===== config.mk =====
export PLATFORM = asap7
export DESIGN_NAME = hazard_ctrl
export DESIGN_NICKNAME = d
export VERILOG_FILES = /design/src/rtl/core_pkg.sv /design/src/rtl/hazard_scoreboard.sv /design/src/rtl/hazard_ctrl.sv
export SDC_FILE = /design/constraint.sdc
export NUM_CORES = 1
export LEC_CHECK = 0
export BUFFER_PORTS_ARGS = -buffer_cell BUFx2_ASAP7_75t_R
export CORE_MARGIN = 1.2
export CORE_UTILIZATION = 55
export CORNER = TC
export CTS_CLUSTER_SIZE = 12
export DETAILED_ROUTE_END_ITERATION = 8
export PLACE_DENSITY = 0.88
export SYNTH_ARGS = -nofsm -noshare
export SYNTH_HDL_FRONTEND = slang
export SYNTH_SLANG_ARGS = --single-unit

===== constraint.sdc =====
# times in ps, capacitances in fF
create_clock -name clk -period 480 [get_ports clk]
set_input_delay 72 -clock clk [delete_from_list [all_inputs] [get_ports clk]]
set_output_delay 72 -clock clk [all_outputs]
set_load 5 [all_outputs]

===== src/rtl/core_pkg.sv =====
// Shared core definitions: special instruction encodings, hazard FSM states
// and the scoreboard slot layout used by the pipeline control logic.
package core_pkg;

  localparam logic [15:0] INST_NOP  = 16'h0800;
  localparam logic [15:0] INST_HALT = 16'h0000;

  typedef enum logic [1:0] {
    ST_RUN,
    ST_SHADOW,
    ST_HALT
  } ctrlState_t;

  typedef struct packed {
    logic       v;
    logic [2:0] regNum;
  } sbSlot_t;

  // True when a valid in-flight destination matches a source actually read in ID.
  function automatic logic slotHit(input sbSlot_t slot,
                                   input logic [2:0] rs, input logic usesRs,
                                   input logic [2:0] rt, input logic usesRt);
    return slot.v & ((usesRs & (slot.regNum == rs)) | (usesRt & (slot.regNum == rt)));
  endfunction

endpackage


===== src/rtl/hazard_scoreboard.sv =====
// Three-slot (EX, MEM, WB) record of in-flight register writes and the
// read-after-write match against the instruction currently in ID.
module hazard_scoreboard
  import core_pkg::*;
#(
  parameter int CHECK_WB = 1
) (
  input  logic       clk,
  input  logic       rst_n,
  input  logic       freeze,
  input  logic       issue,
  input  logic [2:0] wrReg,
  input  logic       idNop,
  input  logic [2:0] rs,
  input  logic       usesRs,
  input  logic [2:0] rt,
  input  logic       usesRt,
  output logic       raw
);

  sbSlot_t    slotReg [3];
  logic [2:0] hit;

  always_ff @(posedge clk or negedge rst_n) begin
    if (!rst_n) begin
      slotReg[0] <= '0;
      slotReg[1] <= '0;
      slotReg[2] <= '0;
    end else if (!freeze) begin
      slotReg[0] <= '{v: issue, regNum: wrReg};
      slotReg[1] <= slotReg[0];
      slotReg[2] <= slotReg[1];
    end
  end

  // Slot 2 is WB; it only blocks when the register file lacks write-through.
  for (genvar gi = 0; gi < 3; gi++) begin : gHit
    if (gi == 2 && CHECK_WB == 0) begin : gOff
      assign hit[gi] = 1'b0;
    end else begin : gOn
      assign hit[gi] = slotHit(slotReg[gi], rs, usesRs, rt, usesRt);
    end
  end

  assign raw = ~idNop & (|hit);

endmodule


===== src/rtl/hazard_ctrl.sv =====
// Pipeline hazard/stall controller: RAW stalls, control-transfer shadow
// flushes, memory freezes, sticky HALT and a saturating stall counter.
module hazard_ctrl
  import core_pkg::*;
#(
  parameter int BR_SHADOW = 2,
  parameter int CHECK_WB  = 1,
  parameter int CNT_W     = 16
) (
  input  logic             clk,
  input  logic             rst_n,
  input  logic [15:0]      id_inst,
  input  logic             id_valid,
  input  logic [2:0]       id_rs,
  input  logic [2:0]       id_rt,
  input  logic             id_uses_rs,
  input  logic             id_uses_rt,
  input  logic             id_wr_en,
  input  logic [2:0]       id_wr_reg,
  input  logic             id_ctrl_xfer,
  input  logic             mem_busy,
  output logic             pc_hold,
  output logic             if_id_hold,
  output logic             if_id_flush,
  output logic             id_ex_bubble,
  output logic             halted,
  output logic [CNT_W-1:0] stall_cnt
);

  localparam logic [2:0] SHD_INIT = 3'(BR_SHADOW);

  ctrlState_t       stateReg, stateNext;
  logic [2:0]       shdCntReg, shdCntNext;
  logic             haltedReg, haltedNext;
  logic [CNT_W-1:0] stallCntReg;

  logic idNop, isHalt, issue, raw;

  assign idNop  = (id_inst == INST_NOP) | ~id_valid;
  assign isHalt = id_valid & (id_inst == INST_HALT);
  assign issue  = id_valid & id_wr_en & ~id_ex_bubble;

  hazard_scoreboard #(
    .CHECK_WB(CHECK_WB)
  ) uScoreboard (
    .clk    (clk),
    .rst_n  (rst_n),
    .freeze (mem_busy),
    .issue  (issue),
    .wrReg  (id_wr_reg),
    .idNop  (idNop),
    .rs     (id_rs),
    .usesRs (id_uses_rs),
    .rt     (id_rt),
    .usesRt (id_uses_rt),
    .raw    (raw)
  );

  always_ff @(posedge clk or negedge rst_n) begin
    if (!rst_n) begin
      stateReg  <= ST_RUN;
      shdCntReg <= '0;
      haltedReg <= 1'b0;
    end else begin
      stateReg  <= stateNext;
      shdCntReg <= shdCntNext;
      haltedReg <= haltedNext;
    end
  end

  always_comb begin
    stateNext    = stateReg;
    shdCntNext   = shdCntReg;
    haltedNext   = haltedReg;
    pc_hold      = 1'b0;
    if_id_hold   = 1'b0;
    if_id_flush  = 1'b0;
    id_ex_bubble = 1'b0;
    if (mem_busy) begin
      pc_hold    = 1'b1;
      if_id_hold = 1'b1;
    end else begin
      case (stateReg)
        ST_HALT: begin
          pc_hold      = 1'b1;
          if_id_hold   = 1'b1;
          id_ex_bubble = 1'b1;
        end
        ST_SHADOW: begin
          if_id_flush = 1'b1;
          shdCntNext  = shdCntReg - 3'd1;
          if (shdCntReg <= 3'd1) begin
            stateNext  = ST_RUN;
            shdCntNext = 3'd0;
          end
        end
        ST_RUN: begin
          if (raw) begin
            pc_hold      = 1'b1;
            if_id_hold   = 1'b1;
            id_ex_bubble = 1'b1;
          end else if (id_ctrl_xfer & ~idNop) begin
            // The transfer itself proceeds; flushing starts on the next cycle.
            stateNext  = ST_SHADOW;
            shdCntNext = SHD_INIT;
          end else if (isHalt) begin
            stateNext  = ST_HALT;
            haltedNext = 1'b1;
          end
        end
        default: stateNext = ST_RUN;
      endcase
    end
  end

  always_ff @(posedge clk or negedge rst_n) begin
    if (!rst_n) begin
      stallCntReg <= '0;
    end else if (pc_hold && (stallCntReg != {CNT_W{1'b1}})) begin
      stallCntReg <= stallCntReg + CNT_W'(1);
    end
  end

  assign halted    = haltedReg;
  assign stall_cnt = stallCntReg;

endmodule


==> impl_metrics.env, run 1 <==
export IMPL_ioPinCount=54
export IMPL_yosys_top_cells_area="DFFASRHQNx1 (44%), XOR2x2 (9.8%), INVx1 (4.9%)"
export IMPL_vias_per_cell=6.20
export IMPL_final_cell_area_sq_um=36.8
export IMPL_synth_cells=204
export IMPL_layout_drive_gt1_share_pct=37.9
export IMPL_setup_tns_ps=0
export IMPL_period_needed_ps=408
export IMPL_finalCritPeriodShare_pct=85.1
export IMPL_die_h_um=9.74
export IMPL_yosysTopAreaCellShare_pct=43.5
export IMPL_routed_wl_um=544
export IMPL_first_global_vias=2102
export IMPL_worst_endpoint_arrival_ps=336
export IMPL_cap_violations=0
export IMPL_synth_top_area_cell="DFFASRHQNx1"
export IMPL_status="completed"
export IMPL_hold_buffers=0
export IMPL_firstDrtPassIters=3
export IMPL_grt_ovfl_total=0
export IMPL_cellLeakagePower_nw=24.8
export IMPL_cts_made_buffers=5
export IMPL_portBuffers=53
export IMPL_critical_path_required_ps=408
export IMPL_ys_types=27
export IMPL_power_density_mw_per_mm2=9220
export IMPL_grt_total_usage_pct=7.21
export IMPL_setup_violations=0
export IMPL_endpoint_kind="output pin"
export IMPL_cts_sinks=34
export IMPL_place_area_sq_um=36.0
export IMPL_yosys_warnings=1
export IMPL_crit_fanout=4
export IMPL_holdWs_ps=32.3
export IMPL_criticalPathCategory="flop to output pin"
export IMPL_h_tree_depth=2
export IMPL_routedWlPerCell_um=1.58
export IMPL_seq_area_frac_synth_pct=43.5
export IMPL_final_nets=325
export IMPL_avgSynthCellArea_sq_um=0.145
export IMPL_worstSkewPairLatency_ps=53
export IMPL_core_area_sq_um=51.2
export IMPL_worstMarginPinSlew_ps=149
export IMPL_synth_flop_cell="DFFASRHQNx1"
export IMPL_antennaDiodeCount=0
export IMPL_die_width_um=9.74
export IMPL_grt_pass1_wl_um=891
export IMPL_fmax_mhz=2450
export IMPL_cts_resized=0
export IMPL_ir_worst_vdd_mv=2.12
export IMPL_grt_max_degree=35
export IMPL_vias=2138
export IMPL_path_clk_slew_ps=33
export IMPL_cts_buffer_depth=2
export IMPL_crit_path_start_kind="flop"
export IMPL_fin_skew_ps=5.84
export IMPL_synthToLayoutAreaGrowth_pct=24.4
export IMPL_route_detailed_drc=0
export IMPL_slew_headroom_pct=53.3
export IMPL_hpwlAfterDp_um=431
export IMPL_rsz0062_at_grt="false"
export IMPL_post_cts_repair_setup_buffers=0
export IMPL_cts_tree="built"
export IMPL_synth_seq_cells=34
export IMPL_start_util_pct=57.8
export IMPL_final_hold_violation_count=0
export IMPL_cts_root_buffer="BUFx2"
export IMPL_drtIter0Drc=41
export IMPL_rows=26
export IMPL_ant_nets=0
export IMPL_hold_path_class="primary input to flop"
export IMPL_drv_slew=0
export IMPL_utilization_pct=71.9
export IMPL_synthArstFlopShare_pct=100
export IMPL_gp_congestion=0.564
export IMPL_synthesis_area_sq_um=29.6
export IMPL_fp_dieArea_sq_um=94.8
layer usage:
metal | routed length [um] | vias up | share of wire, % | global-route usage [%]
M7 | 0 | - | 0 | 0
M6 | 0 | 0 | 0 | 0
M5 | 50 | 0 | 9.2 | 4.83
M1 | - | 814 | - | -
M2 | 186 | 1157 | 34 | 13.6
M4 | 47 | 40 | 8.6 | 3.23
M3 | 260 | 127 | 48 | 13.8
layout by cell type (no fill, tap or decap):
| master | n |
|---|---|
| AND2x2 | 8 |
| AND3x1 | 7 |
| AND3x2 | 1 |
| AND4x1 | 10 |
| AO21x1 | 6 |
| AO221x1 | 1 |
| AO32x1 | 3 |
| AOI21x1 | 9 |
| BUFx10 | 1 |
| BUFx2 | 59 |
| BUFx3 | 1 |
| BUFx8 | 1 |
| DFFASRHQNx1 | 34 |
| INVx1 | 33 |
| NAND2x1 | 13 |
| NOR2x1 | 7 |
| OA211x2 | 1 |
| OA21x2 | 12 |
| OA22x2 | 1 |
| OA31x2 | 1 |
| OAI21x1 | 5 |
| OR2x2 | 2 |
| OR3x1 | 5 |
| OR4x1 | 8 |
| OR5x1 | 3 |
| TIEHIx1 | 34 |
| XNOR2x1 | 4 |
| XNOR2x2 | 5 |
| XOR2x2 | 18 |
synthesized netlist by cell type, types with 2 or more instances:
master,count
DFFASRHQNx1,34
AND4x1,10
AO21x1,6
XNOR2x1,4
NOR2x1,7
AO32x1,3
INVx1,33
BUFx2,5
OA21x2,12
AND3x1,7
AND2x2,8
NAND2x1,13
AOI21x1,9
OR3x1,5
OR4x1,8
OAI21x1,5
XOR2x2,18
XNOR2x2,5
OR2x2,2
OR5x1,3
path summary, 6_finish.rpt:
| kind | to | slack (ps) | startpoint | cells after the start |
|---|---|---|---|---|
| hold / removal | uScoreboard.slotReg[9] | 32 | id_wr_reg[1] | 2 |
| hold reg to reg | halted | 54 | halted | 1 |
| max in group asynchronous | stall_cnt[13] | 404 | rst_n | 1 |
| setup reg to reg | stall_cnt[12] | 92 | stall_cnt[2] | 7 |
| min in group asynchronous | shdCntReg[0] | 36 | rst_n | 1 |
| setup / recovery | id_ex_bubble | 72 | uScoreboard.slotReg[6] | 8 |
metrics by stage:
step | cells | total power, mW | worst slack [ps]
5_1_grt | 345 | 0.351 | 56.2
3_3_place_gp | 337 | 0.283 | 103
3_5_place_dp | 337 | 0.285 | 101
4_1_cts | 345 | 0.340 | 70.7
6_report | 345 | 0.339 | 71.5
2_1_floorplan | 237 | 0.256 | 115
cell type report:
class,instances,area [sq um]
Clock buffer,8,0.816
Tap cell,52,1.52
Tie cell,34,1.49
Timing Repair Buffer,54,3.95
Fill cell,276,14.4
Multi-Input combinational cell,130,14.7
Sequential cell,34,12.9
Inverter,33,1.44
state kept, by name (all words and copies together) (netlist names):
name                 count
halted                   1
stall_cnt               16
uScoreboard.slotReg     12
stateReg                 2
shdCntReg                3
worst max-delay path, stage by stage (launching register included):
cell,delay [ps]
DFFASRHQNx1,83
XOR2x2,38
AND4x1,17
OA21x2,25
OR3x1,32
NAND2x1,17
AO21x1,27
NOR2x1,11
BUFx2,32
kinds of logic after synthesis:
| group | share of synthesized area [%] |
|---|---|
| compound gates | 14.7 |
| xor+xnor | 14.8 |
| simple gates | 20.1 |
| other cells | 0.148 |
| flops | 43.5 |
| buf+inv | 6.60 |
power by group:
group | internal, mW | leakage, nW | switching (mW) | total, mW
clock network | 0.0282 | 0.955 | 0.0283 | 0.0565
logic | 0.0676 | 17.8 | 0.0867 | 0.154
registers | 0.103 | 6.13 | 0.0260 | 0.129
Power figures use the tool's default switching activity.
==> run 2, diff against run 1 <==
- ABC_AREA: default -> 1
- CORE_UTILIZATION: 55 -> 57
- PLACE_DENSITY: 0.88 -> 0.89
==> impl_metrics.env, run 2 <==
export IMPL_start_util_pct=58.9
export IMPL_setup_tns_ps=0
export IMPL_ant_nets=0
export IMPL_synth_commonest_cells="OAI21x1 (38), DFFASRHQNx1 (34), INVx1 (28)"
export IMPL_cts_made_buffers=5
export IMPL_seq_area_frac_synth_pct=35.0
export IMPL_largest_reg_flops=16
export IMPL_power_mw=0.315
export IMPL_wl_m3_um=315
export IMPL_yosys_top_cells_area="DFFASRHQNx1 (35%), OAI21x1 (12%), XOR2x2 (10%)"
export IMPL_period_needed_ps=405
export IMPL_rows=29
export IMPL_layout_commonest_cell="BUFx2"
export IMPL_endpoint_kind="output pin"
export IMPL_hpwlAfterDp_um=508
export IMPL_final_setup_worst_slack_ps=74.7
export IMPL_ioPinCount=54
export IMPL_ys_types=31
export IMPL_pwr_share_clk_pct=14.8
export IMPL_holdPathEnd="uScoreboard.slotReg[10]"
export IMPL_drv_slew=0
export IMPL_synthesis_area_sq_um=36.9
export IMPL_whs_path_depth=2
export IMPL_worstMarginPinSlew_ps=148
export IMPL_fin_cells=403
export IMPL_die_width_um=10.4
export IMPL_post_cts_repair_setup_buffers=0
export IMPL_dp_cells=396
export IMPL_cts_root_buffer="BUFx2"
export IMPL_yosysMostFrequentCell="OAI21x1"
export IMPL_hold_buffers=0
export IMPL_r2r_end="stall_cnt[0]"
export IMPL_grt_max_degree=35
export IMPL_synth_top_area_cell="DFFASRHQNx1"
export IMPL_crit_path_top_delay_cell="DFFASRHQNx1"
export IMPL_intPower_mw=0.166
export IMPL_vias=2403
export IMPL_fmax_mhz=2470
export IMPL_cts_sinks=34
export IMPL_worst_endpoint_arrival_ps=333
export IMPL_vias_per_cell=5.96
export IMPL_path_cells="AND2x2, NOR2x1, NAND2x1, NOR2x1, OAI21x1, NAND3x1, AOI21x1, OAI21x1, BUFx2"
export IMPL_status="completed"
export IMPL_worstSkewPairLatency_ps=53
export IMPL_slew_headroom_pct=53.8
export IMPL_pre_cts_ws_ps=123
export IMPL_synth_cells=259
export IMPL_synthToLayoutAreaGrowth_pct=18.1
export IMPL_setup_violations=0
export IMPL_reg2reg_slack_ps=130
export IMPL_gp_congestion=0.562
export IMPL_wl_m2_um=199
export IMPL_utilization_pct=69.6
export IMPL_switching_share_pct=47.2
export IMPL_most_common_layout_cells="BUFx2 (58), OAI21x1 (38), DFFASRHQNx1 (34), TIEHIx1 (34), INVx1 (28)"
export IMPL_crit_fanout=5
export IMPL_final_hold_violation_count=0
export IMPL_critical_path_required_ps=408
export IMPL_portBuffers=53
export IMPL_firstDrtPassIters=4
export IMPL_criticalPathCategory="flop to output pin"
export IMPL_routed_wl_um=622
export IMPL_hold_path_class="primary input to flop"
export IMPL_cts_tree="built"
export IMPL_h_tree_depth=2
export IMPL_timing_critical_path_buf_inv=1
export IMPL_grt_total_usage_pct=7.34
export IMPL_reg2reg_depth=10
export IMPL_die_h_um=10.4
export IMPL_layout_drive_gt1_share_pct=33.9
export IMPL_synth_flop_cell="DFFASRHQNx1"
export IMPL_p_switching_mw=0.149
export IMPL_pwr_share_comb_pct=51.4
export IMPL_cp_top_family="simple AND/OR/NAND/NOR gates"
export IMPL_routedWlPerCell_um=1.54
export IMPL_rsz0062_at_grt="false"
export IMPL_final_nets=378
export IMPL_core_area_sq_um=62.6
export IMPL_grt_pass1_wl_um=1040
export IMPL_hold_path_startpoint="id_wr_reg[2]"
export IMPL_ir_worst_vdd_mv=1.98
export IMPL_fp_dieArea_sq_um=109
export IMPL_cellLeakagePower_nw=29.9
export IMPL_route_m4_wl_um=56
export IMPL_yosys_warnings=1
export IMPL_r2r_start="uScoreboard.slotReg[10]"
export IMPL_path_clk_slew_ps=33
export IMPL_avgSynthCellArea_sq_um=0.142
export IMPL_synth_seq_cells=34
export IMPL_yosysTopAreaCellShare_pct=35.0
export IMPL_p_seq_share_pct=33.8
export IMPL_first_global_vias=2393
export IMPL_antennaDiodeCount=0
export IMPL_power_density_mw_per_mm2=7230
export IMPL_crit_path_start_kind="flop"
export IMPL_route_detailed_drc=0
export IMPL_synthArstFlopShare_pct=100
export IMPL_cap_violations=0
export IMPL_finalCritPeriodShare_pct=84.4
export IMPL_drtIter0Drc=49
export IMPL_fin_skew_ps=5.76
export IMPL_max_stage_delay_ps=88
export IMPL_grt_ovfl_total=0
export IMPL_cts_buffer_depth=2
export IMPL_cts_resized=0
run 2: worst max path at each step:
| stage | endpoint | cells past startpoint | from |
|---|---|---|---|
| 5_1_grt | pc_hold | 9 | uScoreboard.slotReg[8] |
| 2_1_floorplan | pc_hold | 9 | uScoreboard.slotReg[8] |
| 3_3_place_gp | stall_cnt[0] | 10 | id_inst[5] |
| 4_1_cts | pc_hold | 9 | uScoreboard.slotReg[8] |
| 6_report | pc_hold | 9 | uScoreboard.slotReg[8] |
| 3_5_place_dp | stall_cnt[0] | 10 | id_inst[5] |
run 2: kinds of logic after synthesis:
| group | Yosys count | synth area share [%] |
|---|---|---|
| other | 1 | 0.119 |
| buffers and inverters | 49 | 8.11 |
| AND/OR/NAND/NOR | 83 | 24.9 |
| AO/OA/AOI/OAI | 62 | 18.6 |
| XOR/XNOR | 30 | 13.3 |
| flip-flops | 34 | 35.0 |
run 2: metal layers:
metal	track usage (%)	part of all wire (%)	vias to the layer above
M5	4.13	8.0	0
M3	15.0	51	133
M1	-	-	944
M4	2.67	9.0	53
M6	0	0	0
M2	14.2	32	1273
M7	0	0	-
run 2: through the flow:
stage	cell area, sq um	hold slack, ps
global placement	43.0	56.4
detailed placement	43.0	57.7
floorplan	38.3	50.8
finish	43.6	32.9
global route	43.6	29.3
CTS	43.6	32.1
run 2: power by group through the flow:
| stage | sequential (mW) | clock (mW) | combinational [mW] |
|---|---|---|---|
| after detailed placement | 0.109 | 0 | 0.162 |
| after floorplan | 0.104 | 0 | 0.147 |
| final | 0.107 | 0.0466 | 0.162 |
| after global placement | 0.109 | 0 | 0.161 |
| after CTS | 0.107 | 0.0471 | 0.162 |
| after global routing | 0.108 | 0.0493 | 0.169 |
run 2: final cells by class:
cell class                 instances  area [sq um]
sequential                        34          12.9
multi-input combinational        175          21.0
inverter                          41          1.98
clock inverter                     1        0.0729
clock buffer                       6         0.539
tie                               34          1.49
timing repair buffer              54          3.95
fill                             305          19.0
tap                               58          1.69
==> run 3, diff against run 2 <==
- ABC_AREA: 1 -> 0
- CORE_UTILIZATION: 57 -> 55
- PLACE_DENSITY: 0.89 -> 0.88
- clock period: 480 -> 400 ps (I/O delays scaled with it)
==> impl_metrics.env, run 3 (synthesized netlist as in run 1, its figures left out) <==
export IMPL_pre_cts_ws_ps=22.4
export IMPL_holdPathEnd="uScoreboard.slotReg[9]"
export IMPL_hold_path_class="primary input to flop"
export IMPL_worst_endpoint_arrival_ps=331
export IMPL_most_common_layout_cells="BUFx2 (58), DFFASRHQNx1 (34), TIEHIx1 (34), INVx1 (33), XOR2x2 (18)"
export IMPL_gp_congestion=0.551
export IMPL_drv_slew=0
export IMPL_slew_headroom_pct=53.4
export IMPL_cellLeakagePower_nw=25.2
export IMPL_route_detailed_drc=0
export IMPL_cap_violations=0
export IMPL_utilization_pct=72.6
export IMPL_cts_buffer_depth=2
export IMPL_endpoint_kind="output pin"
export IMPL_die_h_um=9.74
export IMPL_intPower_mw=0.229
export IMPL_portBuffers=53
export IMPL_drtIter0Drc=50
export IMPL_whs_path_depth=2
export IMPL_reg2reg_depth=7
export IMPL_status="completed"
export IMPL_vias_per_cell=6.17
export IMPL_synthToLayoutAreaGrowth_pct=25.5
export IMPL_cts_tree="built"
export IMPL_worstSkewPairLatency_ps=52
export IMPL_firstDrtPassIters=4
export IMPL_criticalPathCategory="flop to output pin"
export IMPL_grt_max_degree=35
export IMPL_setup_tns_ps=0
export IMPL_rsz0062_at_grt="false"
export IMPL_crit_path_start_kind="flop"
export IMPL_power_density_mw_per_mm2=10700
export IMPL_start_util_pct=57.8
export IMPL_route_m4_wl_um=52
export IMPL_nFillCells=268
export IMPL_vias=2158
export IMPL_grt_total_usage_pct=7.34
export IMPL_fin_cells=350
export IMPL_ioPinCount=54
export IMPL_largest_reg_flops=16
export IMPL_antennaDiodeCount=0
export IMPL_dp_cells=339
export IMPL_setup_violations=0
export IMPL_pwr_share_clk_pct=13.3
export IMPL_ant_nets=0
export IMPL_core_area_sq_um=51.2
export IMPL_routedWlPerCell_um=1.64
export IMPL_first_global_vias=2146
export IMPL_crit_fanout=4
export IMPL_h_tree_depth=2
export IMPL_period_needed_ps=391
export IMPL_r2r_start="stall_cnt[2]"
export IMPL_final_nets=332
export IMPL_fmax_mhz=2560
export IMPL_p_seq_share_pct=38.3
export IMPL_cts_root_buffer="BUFx2"
export IMPL_pwr_share_comb_pct=48.4
export IMPL_path_clk_slew_ps=31
export IMPL_hold_path_startpoint="id_wr_reg[1]"
export IMPL_final_setup_worst_slack_ps=8.83
export IMPL_wl_m2_um=192
export IMPL_fin_skew_ps=5.08
export IMPL_finalCritPeriodShare_pct=97.8
export IMPL_cts_made_buffers=5
export IMPL_fp_dieArea_sq_um=94.8
export IMPL_routed_wl_um=575
export IMPL_r2r_end="stall_cnt[12]"
export IMPL_reg2reg_slack_ps=14
export IMPL_ir_worst_vdd_mv=2.43
export IMPL_cts_resized=0
export IMPL_rows=26
export IMPL_worstMarginPinSlew_ps=149
export IMPL_power_mw=0.398
export IMPL_p_switching_mw=0.169
export IMPL_final_hold_violation_count=0
export IMPL_wl_m3_um=287
export IMPL_hpwlAfterDp_um=447
export IMPL_switching_share_pct=42.5
export IMPL_die_width_um=9.74
export IMPL_grt_pass1_wl_um=920
export IMPL_critical_path_required_ps=340
export IMPL_layout_drive_gt1_share_pct=38.9
export IMPL_grt_ovfl_total=0
export IMPL_layout_commonest_cell="BUFx2"
export IMPL_cts_sinks=34
[run 3: area by class of cell]
cell class | count | area, sq um | area share [%]
clock buffer | 6 | 0.539 | 1.45
inverter | 33 | 1.44 | 3.89
multi-input combinational | 130 | 14.7 | 39.6
sequential | 34 | 12.9 | 34.7
tap | 52 | 1.52 | 4.08
tie | 34 | 1.49 | 4.00
timing repair buffer | 61 | 4.56 | 12.3
[run 3: worst max path at each step]
stage / cells after the start / start / end
global route: 8 / uScoreboard.slotReg[4] / id_ex_bubble
finish: 8 / uScoreboard.slotReg[4] / id_ex_bubble
global placement: 7 / stall_cnt[2] / stall_cnt[12]
CTS: 8 / uScoreboard.slotReg[4] / id_ex_bubble
detailed placement: 7 / stall_cnt[2] / stall_cnt[12]
floorplan: 8 / stall_cnt[8] / stall_cnt[2]
[run 3: worst max-delay path: stages, from the launching register on]
cell and delay [ps]:
DFFASRHQNx1 81, XOR2x2 38, AND4x1 18, OA21x2 25, OR3x1 31, NAND2x1 17
AO21x1 26, NOR2x1 11, BUFx2 30
[run 3: routing by layer]
layer	track usage, %	share of wire, %
M2	14.4	33
M3	14.8	50
M4	2.43	9.0
M5	4.31	7.3
M6	0	0
M7	0	0
[run 3: stage by stage]
stage,instance area (sq um),hold WS (ps)
2_1_floorplan,31.0,38.8
3_3_place_gp,36.2,56.9
3_5_place_dp,36.2,57.1
4_1_cts,36.7,22.9
5_1_grt,37.1,19.9
6_report,37.1,22.0
[run 3: timing repair]
action | in CTS | in global routing
endpoints found under the hold margin | 0 | 0
setup endpoints to repair | 0 | 1
setup buffers | 0 | 5
hold buffers | 0 | 0
[run 3: power by group through the flow]
stage	combinational, mW	sequential [mW]	clock (mW)
CTS	0.190	0.153	0.0525
floorplan	0.160	0.147	0
global route	0.201	0.154	0.0564
finish	0.193	0.153	0.0530
global placement	0.187	0.155	0
detailed placement	0.190	0.155	0
